## src/rtl/pipe_stage_skid.sv

```systemverilog
// Two-entry valid/ready pipeline stage (main + skid register), 1-cycle latency.
// ready_o comes from registered state only; a second entry is absorbed while downstream stalls.
module pipe_stage_skid #(
  parameter int DATA_W = 128,
  parameter int CTRL_W = 8,
  parameter int CNT_W  = 16
) (
  input  logic              clk_i,
  input  logic              rst_i,
  input  logic              flush_i,
  input  logic              valid_i,
  output logic              ready_o,
  input  logic [CTRL_W-1:0] ctrl_i,
  input  logic [DATA_W-1:0] data_i,
  output logic              valid_o,
  input  logic              ready_i,
  output logic [CTRL_W-1:0] ctrl_o,
  output logic [DATA_W-1:0] data_o,
  output logic [1:0]        count_o,
  output logic [CNT_W-1:0]  stall_cnt_o
);

  typedef enum logic [1:0] {
    EMPTY = 2'd0,
    ONE   = 2'd1,
    TWO   = 2'd2
  } state_t;

  localparam logic [CNT_W-1:0] CNT_ONE = {{(CNT_W-1){1'b0}}, 1'b1};
  localparam logic [CNT_W-1:0] CNT_MAX = '1;

  state_t            state;
  state_t            state_nxt;
  logic [CTRL_W-1:0] main_ctrl;
  logic [DATA_W-1:0] main_data;
  logic [CTRL_W-1:0] skid_ctrl;
  logic [DATA_W-1:0] skid_data;
  logic [CNT_W-1:0]  stall_cnt;
  logic              accept;
  logic              pop;
  logic              main_ld_in;
  logic              main_ld_skid;
  logic              skid_ld;

  assign ready_o     = (state != TWO);
  assign valid_o     = (state != EMPTY);
  assign accept      = valid_i && ready_o;
  assign pop         = valid_o && ready_i;
  assign ctrl_o      = valid_o ? main_ctrl : '0;
  assign data_o      = main_data;
  assign stall_cnt_o = stall_cnt;

  always_comb begin
    count_o = 2'd0;
    case (state)
      ONE:     count_o = 2'd1;
      TWO:     count_o = 2'd2;
      default: count_o = 2'd0;
    endcase
  end

  always_comb begin
    state_nxt    = state;
    main_ld_in   = 1'b0;
    main_ld_skid = 1'b0;
    skid_ld      = 1'b0;
    if (flush_i) begin
      // Flush drops everything; register contents stay so data_o keeps its last value.
      state_nxt = EMPTY;
    end else begin
      case (state)
        EMPTY: begin
          if (accept) begin
            main_ld_in = 1'b1;
            state_nxt  = ONE;
          end
        end
        ONE: begin
          if (accept && pop) begin
            main_ld_in = 1'b1;
          end else if (accept) begin
            skid_ld   = 1'b1;
            state_nxt = TWO;
          end else if (pop) begin
            state_nxt = EMPTY;
          end
        end
        TWO: begin
          if (pop) begin
            main_ld_skid = 1'b1;
            state_nxt    = ONE;
          end
        end
        default: state_nxt = EMPTY;
      endcase
    end
  end

  always_ff @(posedge clk_i) begin
    if (rst_i) begin
      state     <= EMPTY;
      main_ctrl <= '0;
      main_data <= '0;
      skid_ctrl <= '0;
      skid_data <= '0;
      stall_cnt <= '0;
    end else begin
      state <= state_nxt;
      if (main_ld_in) begin
        main_ctrl <= ctrl_i;
        main_data <= data_i;
      end else if (main_ld_skid) begin
        main_ctrl <= skid_ctrl;
        main_data <= skid_data;
      end
      if (skid_ld) begin
        skid_ctrl <= ctrl_i;
        skid_data <= data_i;
      end
      // Back-pressure counter survives flush and sticks at its maximum.
      if (valid_o && !ready_i && (stall_cnt != CNT_MAX)) begin
        stall_cnt <= stall_cnt + CNT_ONE;
      end
    end
  end

endmodule

```

## config.mk

```make
export PLATFORM = asap7
export DESIGN_NAME = pipe_stage_skid
export DESIGN_NICKNAME = d
export VERILOG_FILES = /design/src/rtl/pipe_stage_skid.sv
export SDC_FILE = /design/constraint.sdc
export NUM_CORES = 1
export LEC_CHECK = 0
export ABC_CLOCK_PERIOD_IN_PS = 338
export BUFFER_PORTS_ARGS = -buffer_cell BUFx4_ASAP7_75t_R
export CAP_MARGIN = 20
export CELL_PAD_IN_SITES_DETAIL_PLACEMENT = 1
export CELL_PAD_IN_SITES_GLOBAL_PLACEMENT = 1
export CORE_ASPECT_RATIO = 0.7
export CORE_MARGIN = 2.5
export CORE_UTILIZATION = 43
export CORNER = TC
export DETAILED_ROUTE_END_ITERATION = 10
export MAX_ROUTING_LAYER = M5
export PLACE_DENSITY = 0.92
export REMOVE_ABC_BUFFERS = 1
export SYNTH_ARGS = -nofsm -noshare
export SYNTH_HDL_FRONTEND = slang
export SYNTH_SLANG_ARGS = --single-unit
export TNS_END_PERCENT = 5
```

## constraint.sdc

```tcl
# times in ps, capacitances in fF
create_clock -name clk_i -period 338 [get_ports clk_i]
set_input_delay 33.8 -clock clk_i [delete_from_list [all_inputs] [get_ports clk_i]]
set_output_delay 33.8 -clock clk_i [all_outputs]
set_load 3 [all_outputs]
```

# After elaboration in Yosys (flattened, before gate mapping)
# Index checks and enable logic that the tools add are counted.
[totals] reg_bits=290 latchBits=0 ram_bits=0 romBits=0 output_inout_bits=156 mem_count=0
[op_classes] add_sub_neg=1 multipliers=0 div=0 n_lt_le_gt_ge=0 n_eq_ne=8 n_shift=0 n_mux=22 n_bitwise=0 reduce_logical=11
[ops] cell="2-to-1 mux 128 bit" n=2
[ops] cell="2-to-1 mux 8 bit" n=3
[ops] cell="adder 16 x 1 -> 16 bit (second input constant)" n=1
[ops] cell="!= test 16 bit (second input constant)" n=1
[ops] cell="2-to-1 mux 2 bit" n=5
[ops] cell="2-to-1 mux 1 bit" n=9
[ops] cell="!= test 2 bit (second input constant)" n=4
[ops] cell="one-hot mux 2 bit (3 select lines)" n=1
[ops] cell="logical AND 1 bit" n=5
[ops] cell="one-hot mux 2 bit (2 select lines)" n=1
[ops] cell="AND reduction 4 bit" n=1
[ops] cell="nonzero test 2 bit" n=2
[ops] cell="!= test 3 bit (second input constant)" n=1
[ops] cell="== test 2 x 1 -> 1 bit (second input constant)" n=1
[ops] cell="== test 2 bit (second input constant)" n=1
[ops] cell="logical NOT 2 bit" n=1
[ops] cell="one-hot mux 1 bit (2 select lines)" n=1
[ops] cell="OR reduction 2 bit" n=1
[ops] cell="logical NOT 1 bit" n=1

# Logic depth before layout (Yosys ltp)
# Gate-level depths: netlist of the first run.
[logic_depth] word_depth=7 ltp_mapped=8 ltp_nobuf=5

# Worst setup path before layout of the first run
# OpenSTA, ideal clock, no wires.
[synth_timing] path_kind="register -> register" startpoint="register state[1]" endpoint="register main_data[56] (netlist: data_o[56])" setup_ps=18.0 arrival_ps=272.8 t_required_ps=320.0 path_slack_ps=47.2 path_stages_with_launch=9 cell_sequence="DFFHQNx1 AND2x2 OA211x2 OR2x2 BUFx3 BUFx3 BUFx3 NOR2x1 OA21x2"
[synth_via] elab_chain_cells=7 word_cells_on_any_way=17
[synth_lines] item="start, declared" line_no="32" text="state_t state;"
[synth_lines] item="start signal, assigned" line_no="108" text="state <= state_nxt;"
[synth_lines] item="!= test 2 bit or nonzero test 2 bit (tied branches)" line_no="45, 46"
[synth_lines] item="logical AND 1 bit (on tied branches)" line_no="47, 48"
[synth_lines] item="logical AND 1 bit" line_no="79" text="if (accept && pop) begin"
[synth_lines] item="2-to-1 mux 1 bit" line_no="79"
[synth_lines] item="one-hot mux 1 bit (2 select lines)" line_no="71" text="case (state)"
[synth_lines] item="2-to-1 mux 1 bit" line_no="67" text="if (flush_i) begin"
[synth_lines] item="2-to-1 mux 128 bit or nonzero test 2 bit (tied branches)"
[synth_lines] item="end signal, assigned" line_no="111" text="main_data <= data_i;"
[synth_lines] item="end signal, assigned" line_no="114" text="main_data <= skid_data;"
[synth_lines] item="end, declared" line_no="35" text="logic [DATA_W-1:0] main_data;"
# Several ways; a longest one is shown, not always the timed one.
# A chain may end at the register's enable or synchronous reset.

# Worst setup path in the final report of the first run
[layout_timing] startpoint="register state[0]" endpoint="register main_data[117] (netlist: data_o[117])"
# The elaborated chain is that of the path after synthesis.

==> results of run 1 <==
sequential cells by signal, indices dropped and copies added, names as in the netlist:
signal and count:
data_o 128, main_ctrl 8, skid_ctrl 8, skid_data 128, stall_cnt_o 16, state 2
power by group:
part	internal (mW)	switching (mW)	total (mW)
Sequential	1.06	0.0250	1.08
Clock	0.398	0.368	0.766
Combinational	0.167	0.136	0.303
Total	1.62	0.529	2.15
critical path, stage by stage (launching register included):
cell	delay, ps
DFFHQNx1	84
OA211x2	46
BUFx10	35
AO22x1	59
OA21x2	26
cells in the mapped netlist:
library cell and instances:
INVx1 288, DFFHQNx1 290, OR4x1 5, AO21x1 6, NOR3x1 1, AOI21x1 1, OR3x2 1, OR4x2 3
OR5x1 2, OAI21x1 5, AOI211x1 1, BUFx2 101, AND2x2 7, NOR2x1 148, XNOR2x2 3, AO22x1 137
OR2x2 1, OR3x1 6, OR5x2 2, OR2x4 1, OA21x2 139, XNOR2x1 1, NAND2x1 142, AND3x2 1
BUFx3 6, AND3x1 6, BUFx6f 1, OA211x2 139, BUFx8 1, AND4x1 1
what timing repair did:
| item | CTS | global route |
|---|---|---|
| endpoints found under the hold margin | 276 | 37 |
| setup endpoints to repair | 0 | 1 |
| setup buffers | 0 | 1 |
| hold buffers | 165 | 37 |
per-stage QoR:
step | setup TNS (ps) | utilization (%) | hold WS [ps]
3_5_place_dp | 0 | 51.1 | 61.2
3_3_place_gp | 0 | 51.1 | 60.6
4_1_cts | 0 | 55.6 | 0.0987
5_1_grt | 0 | 56.3 | -3.06
6_report | 0 | 56.3 | 3.38
2_1_floorplan | -170967 | - | 29.5
per-layer routing:
metal	wire (µm)	vias to the layer above
M7	0	-
M6	0	0
M5	220	0
M4	549	201
M3	2700	837
M2	2000	7874
M1	-	5586
cells by family (layout without fill, tap and decap cells):
kind of cell	after synthesis	in the layout	synth area share, %
DFF	290	290	45.7
buffers and inverters	397	851	11.3
and+or+nand+nor	327	327	15.7
xor gates and xnor gates	4	4	0.355
AOI/OAI and AO/OA	428	428	26.9
layout make-up:
type / count / area share, %
Timing Repair Buffer: 535 / 20.9
Multi-Input combinational cell: 759 / 33.6
Tap cell: 126 / 1.55
Inverter: 288 / 5.34
Clock inverter: 5 / 0.295
Sequential cell: 290 / 35.7
Clock buffer: 23 / 2.63
path summary, 6_finish.rpt:
kind	to	startpoint	depth (start not counted)
worst max-delay path	data_o[117]	state[0]	4
worst min-delay path	skid_data[84]	data_i[84]	3
worst max register to register	data_o[117]	state[0]	4
worst min register to register	stall_cnt_o[11]	stall_cnt_o[11]	1
cells in the final DEF (no fill, tap or decap), types with 2 or more instances in the layout:
| cell | instances |
|---|---|
| BUFx4 | 296 |
| DFFHQNx1 | 290 |
| INVx1 | 287 |
| BUFx2 | 205 |
| NOR2x1 | 148 |
| NAND2x1 | 142 |
| OA211x2 | 139 |
| OA21x2 | 139 |
| AO22x1 | 137 |
| BUFx6f | 18 |
| BUFx3 | 16 |
| BUFx16f | 14 |
| AND2x2 | 7 |
| OR3x1 | 6 |
| AO21x1 | 6 |
| AND3x1 | 6 |
| OR4x1 | 5 |
| OAI21x1 | 5 |
| OR4x2 | 3 |
| XNOR2x2 | 3 |
| BUFx8 | 3 |
| BUFx10 | 3 |
| OR5x1 | 2 |
| OR5x2 | 2 |
| INVx3 | 2 |
| BUFx24 | 2 |
| INVx5 | 2 |
==> reports/metrics.yaml, run 1 <==
via_per_inst: 7.16
critPathLaunchType: "register"
num_rows: 63
setup_viol_count_final: 0
r2r_slack_ps: 1
cts_made_buffers: 16
start_util_pct: 43.9
area_growth_pct: 28.1
yosysTopAreaCell: "DFFHQNx1"
worst_slack_ps: 1.17
synthesis.area_um2: 185
cp_data_required_time_ps: 408
fmax_mhz: 2970
arrival_ps: 407
core_area_um2: 421
slew_violations: 0
powerDensity_nw_per_um2: 9080
multi_input_area_um2: 79.5
critPathKind: "register to register"
first_iter_violations: 313
period_needed_ps: 337
end_kind: "register"
ys_seq_area_share_pct: 45.7
antennaDiodeCount: 0
syn_inst: 1446
grt_pass1_wl_um: 7990
drtAntennaViolNets: 0
layout.cells.non_filler: 2026
use_m3_pct: 18.9
hold_violations: 0
leakagePower_nw: 238
rsz0062_at_grt: "false"
fill_cells: 2907
hold_class: "input port to register"
die_h_um: 22.3
gp_congestion: 0.571
via_count: 14498
cts_sinks: 290
die-area_um2: 666
worstMarginPinSlew_ps: 229
ys_ff_latch: 290
fin_total_pwr_mw: 2.15
yosys_warnings: 1
htreeDepth: 1
grt_max_degree: 137
io_buffers: 296
grt.busiest_layer: "M2"
fin_crit_sh_pct: 99.7
slew_headroom_pct: 28.4
grt_use_m4_pct: 3.39
grt_pass1_vias: 14054
path_clk_slew_ps: 20
nets: 2031
fin_area_um2: 237
fin_skew_ps: 7.61
yosysTopAreaCellShare_pct: 45.7
clkLatencyLatePin_ps: 85
hpwl_um: 3380
overflow: 0
yosys-top-cells-area: "DFFHQNx1, AO22x1, OA211x2, OA21x2, NOR2x1"
die_x_um: 29.8
drc: 0
io_pins: 297
drt_wl_total_um: 5470
m2_usage_pct: 19.9
avgSynthCellArea_um2: 0.128
detail_route.wl_per_cell_um: 2.70
drtPass1Iterations: 4
dp_cells: 1795
cap_violations: 0
cts_tree: "done"
vdd_drop_max_uv: 5340
place_ws_ps: 30.7
cts_resized: 0
synth.distinct_cells: 30
crit_fanout: 136
clockRootBuffer: "BUFx8"
clockBufferDepth: 3
grtUsageTotal_pct: 11.9
drive_above_1_share_pct: 45.3
status: "complete, no violations"
regArea_um2: 84.6
placed_area_um2: 215
(Power assumes the default switching activity.)
==> run 2: changes to the inputs <==
==> config.mk (replaced) <==
export PLATFORM = asap7
export DESIGN_NAME = pipe_stage_skid
export DESIGN_NICKNAME = d
export VERILOG_FILES = /design/src/rtl/pipe_stage_skid.sv
export SDC_FILE = /design/constraint.sdc
export NUM_CORES = 1
export LEC_CHECK = 0
export ABC_CLOCK_PERIOD_IN_PS = 338
export BUFFER_PORTS_ARGS = -buffer_cell BUFx4_ASAP7_75t_R
export CAP_MARGIN = 20
export CORE_ASPECT_RATIO = 0.7
export CORE_MARGIN = 2.5
export CORE_UTILIZATION = 56
export CORNER = TC
export DETAILED_ROUTE_END_ITERATION = 10
export MAX_ROUTING_LAYER = M5
export PLACE_DENSITY = 0.93
export REMOVE_ABC_BUFFERS = 1
export SYNTH_ARGS = -nofsm -noshare
export SYNTH_HDL_FRONTEND = slang
export SYNTH_SLANG_ARGS = --single-unit
export TNS_END_PERCENT = 1
==> reports/metrics.yaml, run 2 (synthesis results as in run 1) <==
cts_tree: "done"
worstMarginPinSlew_ps: 208  # -21.6 ps
critPathLaunchType: "register"
hold_class: "input port to register"
r2r-end: "data_o[73]"
antennaDiodeCount: 0  # unchanged
cap_violations: 0  # unchanged
fin_crit_sh_pct: 96.5  # -3.2 points
gp_congestion: 0.586  # +2.6%
hpwl_um: 3070  # -9.3%
r2r_cells: 5  # +1
io_buffers: 296  # unchanged
io_pins: 297  # unchanged
cts_resized: 0  # unchanged
area_growth_pct: 24.7
layout.cells.non_filler: 1942  # -4.1%
drc: 0  # unchanged
cts_setup_buffers: 0  # unchanged
slew_headroom_pct: 35.2  # +6.7 points
r2r_slack_ps: 12  # +11 ps
die_x_um: 26.7  # -10%
r2r-start: "state[1]"
clockBufferDepth: 3  # unchanged
period_needed_ps: 326  # -10.7 ps
grtUsageTotal_pct: 12.5  # +0.63 points
drtPass1Iterations: 4  # unchanged
vdd_drop_max_uv: 9070  # +70%
status: "complete, no violations"
post-route-util_pct: 71.7  # +15 points
worst_hold_path.num_cells: 3  # unchanged
via_count: 13796  # -4.8%
clkLatencyLatePin_ps: 86  # about the same
cts_sinks: 290  # unchanged
cp_data_required_time_ps: 415  # +7 ps
detail_route.wl_per_cell_um: 2.33  # -14%
leakagePower_nw: 232  # -2.5%
final_common_cell: "BUFx4"
worstHoldStart: "data_i[106]"
path_cells: "AND2x2, OA211x2, BUFx10, AO22x1, OA21x2"
clockRootBuffer: "BUFx8"
crit_path_max_incr_delay_ps: 67  # -17 ps
core_area_um2: 322  # -24%
crit_path_top_delay_cell: "DFFHQNx1"
num_rows: 55  # -13%
slew_violations: 0  # unchanged
arrival_ps: 403  # -4 ps
end_kind: "register"
fmax_mhz: 3070  # +3.3%
die-area_um2: 540  # -19%
grt_pass1_vias: 12872  # -8.4%
hold_buffers: 142  # -14%
drtAntennaViolNets: 0  # unchanged
drt_wl_total_um: 4530  # -17%
fin_total_pwr_mw: 2.07  # -3.9%
rsz0062_at_grt: "false"
first_iter_violations: 362  # +16%
htreeDepth: 1  # unchanged
start_util_pct: 57.5  # +14 points
setup_viol_count_final: 0  # unchanged
cts_made_buffers: 16  # unchanged
via_per_inst: 7.10  # -0.73%
grt_max_degree: 137  # unchanged
whs_endpoint: "skid_data[106]"
hold_violations: 0  # unchanged
powerDensity_nw_per_um2: 8970  # -1.3%
dp_cells: 1772  # -1.3%
drive_above_1_share_pct: 43.3  # -2.0 points
layout_common_cells: "BUFx4, DFFHQNx1, INVx1, NOR2x1, BUFx2"
path_clk_slew_ps: 21  # about the same
crit_fanout: 136  # unchanged
grt_pass1_wl_um: 6870  # -14%
critPathKind: "register to register"
overflow: 0  # unchanged
nets: 1966  # -3.2%
die_h_um: 20.2  # -9.6%
fin_skew_ps: 8.49  # +0.874 ps
[run 2: cell types whose count changed in the layout (fill, tap and decap cells not counted), moves of 2 or more]
cell	previous run	this run
INVx5	2	0
BUFx4f	1	3
BUFx3	16	13
BUFx2	205	148
INVx3	2	0
BUFx6f	18	13
[run 2: metrics by stage]
stage          TNS [ps]  setup slack, ps  area [µm²]  hold WS (ps)
2_1_floorplan   -170967             -768         177          29.5
3_3_place_gp          0             49.5         214          60.6
3_5_place_dp          0             41.2         214          61.0
4_1_cts               0             33.8         230          1.78
5_1_grt               0             3.48         231        0.0614
6_report              0             11.9         231          2.35
[run 2: area by class of cell]
| cell class | count | area [µm²] |
|---|---|---|
| clock buffers | 25 | 5.99 |
| fillers | 1336 | 91.0 |
| inverters | 288 | 12.6 |
| multi-input cells | 759 | 79.5 |
| flip-flops and latches | 290 | 84.6 |
| well taps | 110 | 3.21 |
| repair buffers | 470 | 44.7 |
[run 2: worst max-delay path: cells and delay by family, from the launching register on]
family	cells	cell delay, ps
compound gates	3	119
simple gates	1	33
flops	1	67
buf+inv	1	37
[run 2: metal layers]
layer	share of wire, %	wire length [µm]	GRT usage (%)	up-vias
M2	34	1530	20.7	7224
M6	0	0	-	0
M4	14	636	4.70	210
M5	5.9	265	2.90	0
M3	46	2090	18.8	909
M1	-	-	-	5453
M7	0	0	-	-
[run 2: how the worst max path moves through the flow]
stage | start | end | slack, ps | cells past startpoint
6_report | state[1] | data_o[73] | 12 | 5
5_1_grt | state[1] | data_o[76] | 3 | 5
4_1_cts | state[0] | ctrl_o[1] | 34 | 3
3_5_place_dp | stall_cnt_o[1] | stall_cnt_o[11] | 41 | 5
3_3_place_gp | state[1] | data_o[25] | 50 | 6
2_1_floorplan | state[1] | skid_ctrl[0] | -768 | 3
[run 2: power by group]
group / leakage [nW] / total [mW] / internal [mW] / switching [mW]
Sequential: 64.1 / 1.08 / 1.06 / 0.0238
Clock: 9.11 / 0.702 / 0.364 / 0.338
Combinational: 159 / 0.282 / 0.155 / 0.126
==> run 3: changes to the inputs <==
--- a/config.mk
+++ b/config.mk
@@ -8,13 +8,15 @@
 export ABC_CLOCK_PERIOD_IN_PS = 338
 export BUFFER_PORTS_ARGS = -buffer_cell BUFx4_ASAP7_75t_R
 export CAP_MARGIN = 20
+export CELL_PAD_IN_SITES_DETAIL_PLACEMENT = 0
+export CELL_PAD_IN_SITES_GLOBAL_PLACEMENT = 1
 export CORE_ASPECT_RATIO = 0.7
-export CORE_MARGIN = 2.5
-export CORE_UTILIZATION = 56
+export CORE_MARGIN = 1
+export CORE_UTILIZATION = 43
 export CORNER = TC
 export DETAILED_ROUTE_END_ITERATION = 10
 export MAX_ROUTING_LAYER = M5
-export PLACE_DENSITY = 0.93
+export PLACE_DENSITY = 0.92
 export REMOVE_ABC_BUFFERS = 1
 export SYNTH_ARGS = -nofsm -noshare
 export SYNTH_HDL_FRONTEND = slang
==> reports/metrics.yaml, run 3 (synthesis results as in run 1) <==
fmax_mhz: 2710  # -12%
worst_slack_ps: -31.4  # -43.3 ps
final_common_cell: "BUFx4"
hold_class: "input port to register"
whs_ps: 2.88  # +0.528 ps
worst_hold_path.num_cells: 3  # unchanged
fin_crit_sh_pct: 109  # +13 points
path_clk_slew_ps: 22  # about the same
fin_skew_ps: 8.25  # -0.241 ps
die_h_um: 19.3  # -4.2%
r2r-end: "data_o[36]"
worstHoldStart: "data_i[35]"
status: "finished with violations"
r2r-start: "state[1]"
fin_area_um2: 233  # +0.89%
first_iter_violations: 283  # -22%
core_area_um2: 421  # +31%
post-route-util_pct: 55.3  # -16 points
hpwl_um: 2630  # -14%
worstMarginPinSlew_ps: 321  # +114 ps
r2r_cells: 5  # unchanged
drc: 0  # unchanged
cp_data_required_time_ps: 414  # about the same
cts_setup_buffers: 0  # unchanged
path_cells: "AND2x2, OA211x2, BUFx10, AO22x1, OA21x2"
critPathLaunchType: "register"
io_buffers: 296  # unchanged
leakagePower_nw: 234  # +0.67%
end_kind: "register"
detail_route.wl_per_cell_um: 2.00  # -14%
place_ws_ps: 41.4  # +0.159 ps
area_growth_pct: 25.8
cts_made_buffers: 16  # unchanged
io_pins: 297  # unchanged
hold_violations: 0  # unchanged
fill_cells: 1959  # +47%
clkLatencyLatePin_ps: 85  # about the same
p_switching_mw: 0.490  # +0.35%
fin_setup_tns_ps: -1126  # -1126 ps
cts_sinks: 290  # unchanged
slew_headroom_pct: -0.415  # -36 points
start_util_pct: 43.9  # -14 points
grt_max_degree: 105  # -23%
placed_area_um2: 215  # +0.31%
rsz0062_at_grt: "false"
slew_violations: 7  # +7
die_x_um: 26.8  # +0.25%
drtAntennaViolNets: 0  # unchanged
via_count: 13490  # -2.2%
crit_buf_inv: 1  # unchanged
die-area_um2: 518  # -4.0%
clockBufferDepth: 3  # unchanged
whs_endpoint: "skid_data[35]"
period_needed_ps: 369  # +43.3 ps
arrival_ps: 445  # +42 ps
hold_buffers: 144  # +1.4%
layout_common_cells: "BUFx4, DFFHQNx1, INVx1, BUFx2, NOR2x1"
pwr-share-comb_pct: 13.7  # about the same
critPathTopFamily: "compound AO/OA/AOI/OAI gates"
setup_viol_count_final: 53  # +53
antennaDiodeCount: 0  # unchanged
overflow: 0  # unchanged
grtUsageTotal_pct: 11.7  # -0.89 points
layout.cells.non_filler: 1977  # +1.8%
powerDensity_nw_per_um2: 8920  # -0.56%
cts_resized: 0  # unchanged
p_clk_share_pct: 34.1  # about the same
crit_path_top_delay_cell: "DFFHQNx1"
drt_wl_total_um: 3960  # -12%
setup.worst_path.start: "state[1]"
nets: 1985  # +0.97%
crit_fanout: 104  # -24%
gp_congestion: 0.605  # +3.2%
grt_pass1_wl_um: 6190  # -9.9%
cap_violations: 0  # unchanged
fin_total_pwr_mw: 2.07  # +0.32%
cts_tree: "done"
clockRootBuffer: "BUFx8"
critPathKind: "register to register"
sw_frac_of_total_pct: 23.6  # about the same
drive_above_1_share_pct: 43.9  # +0.58 points
p_seq_share_pct: 52.2  # -0.2 points
vdd_drop_max_uv: 5100  # -44%
failed_checks: "max-slew violations, negative setup slack"
dp_cells: 1789  # +0.96%
num_rows: 63  # +15%
drtPass1Iterations: 4  # unchanged
grt_pass1_vias: 12561  # -2.4%
r2r_slack_ps: -31  # -43 ps
htreeDepth: 1  # unchanged
p_int_mw: 1.58  # +0.31%
crit_path_max_incr_delay_ps: 68  # about the same
via_per_inst: 6.82  # -3.9%
run 3: cell count changes in the layout (fill, tap and decap cells not counted):
cell    change
BUFx10      +2
BUFx2      +16
BUFx3       +1
BUFx4f      +1
BUFx6f      -2
INVx5       +1
run 3: worst reg2reg max path: stages (launching register included):
cell      delay (ps)
DFFHQNx1          68
AND2x2            33
OA211x2           40
BUFx10            31
AO22x1           164
OA21x2            25
run 3: final cells by class:
class / count / area (µm²) / area share, %
Clock buffer: 24 / 5.96 / 2.56
Multi-Input combinational cell: 759 / 79.5 / 34.2
Tap cell: 126 / 3.67 / 1.58
Clock inverter: 1 / 0.102 / 0.0439
Sequential cell: 290 / 84.6 / 36.4
Inverter: 288 / 12.6 / 5.43
Timing Repair Buffer: 489 / 46.2 / 19.9
run 3: worst max path at each step:
| stage | to | cells after the start | slack, ps |
|---|---|---|---|
| global placement | data_o[79] | 6 | 46 |
| floorplan | skid_ctrl[0] | 3 | -768 |
| global route | data_o[39] | 6 | 23 |
| detailed placement | stall_cnt_o[11] | 5 | 41 |
| finish | data_o[36] | 5 | -31 |
| CTS | ctrl_o[3] | 4 | 31 |
run 3: routing by layer:
layer / wire [µm] / vias to the layer above / global-route usage, %
M1: - / 5491 / -
M2: 1630 / 6999 / 22.5
M3: 1740 / 805 / 16.6
M4: 403 / 195 / 2.62
M5: 190 / 0 / 2.20
M6: 0 / 0 / -
M7: 0 / - / -
run 3: power groups by stage:
stage	clock [mW]	combinational, mW	sequential (mW)
6_report	0.708	0.284	1.08
5_1_grt	0.745	0.297	1.08
4_1_cts	0.717	0.281	1.09
3_5_place_dp	0	0.252	1.12
3_3_place_gp	0	0.251	1.12
2_1_floorplan	0	0.161	1.12
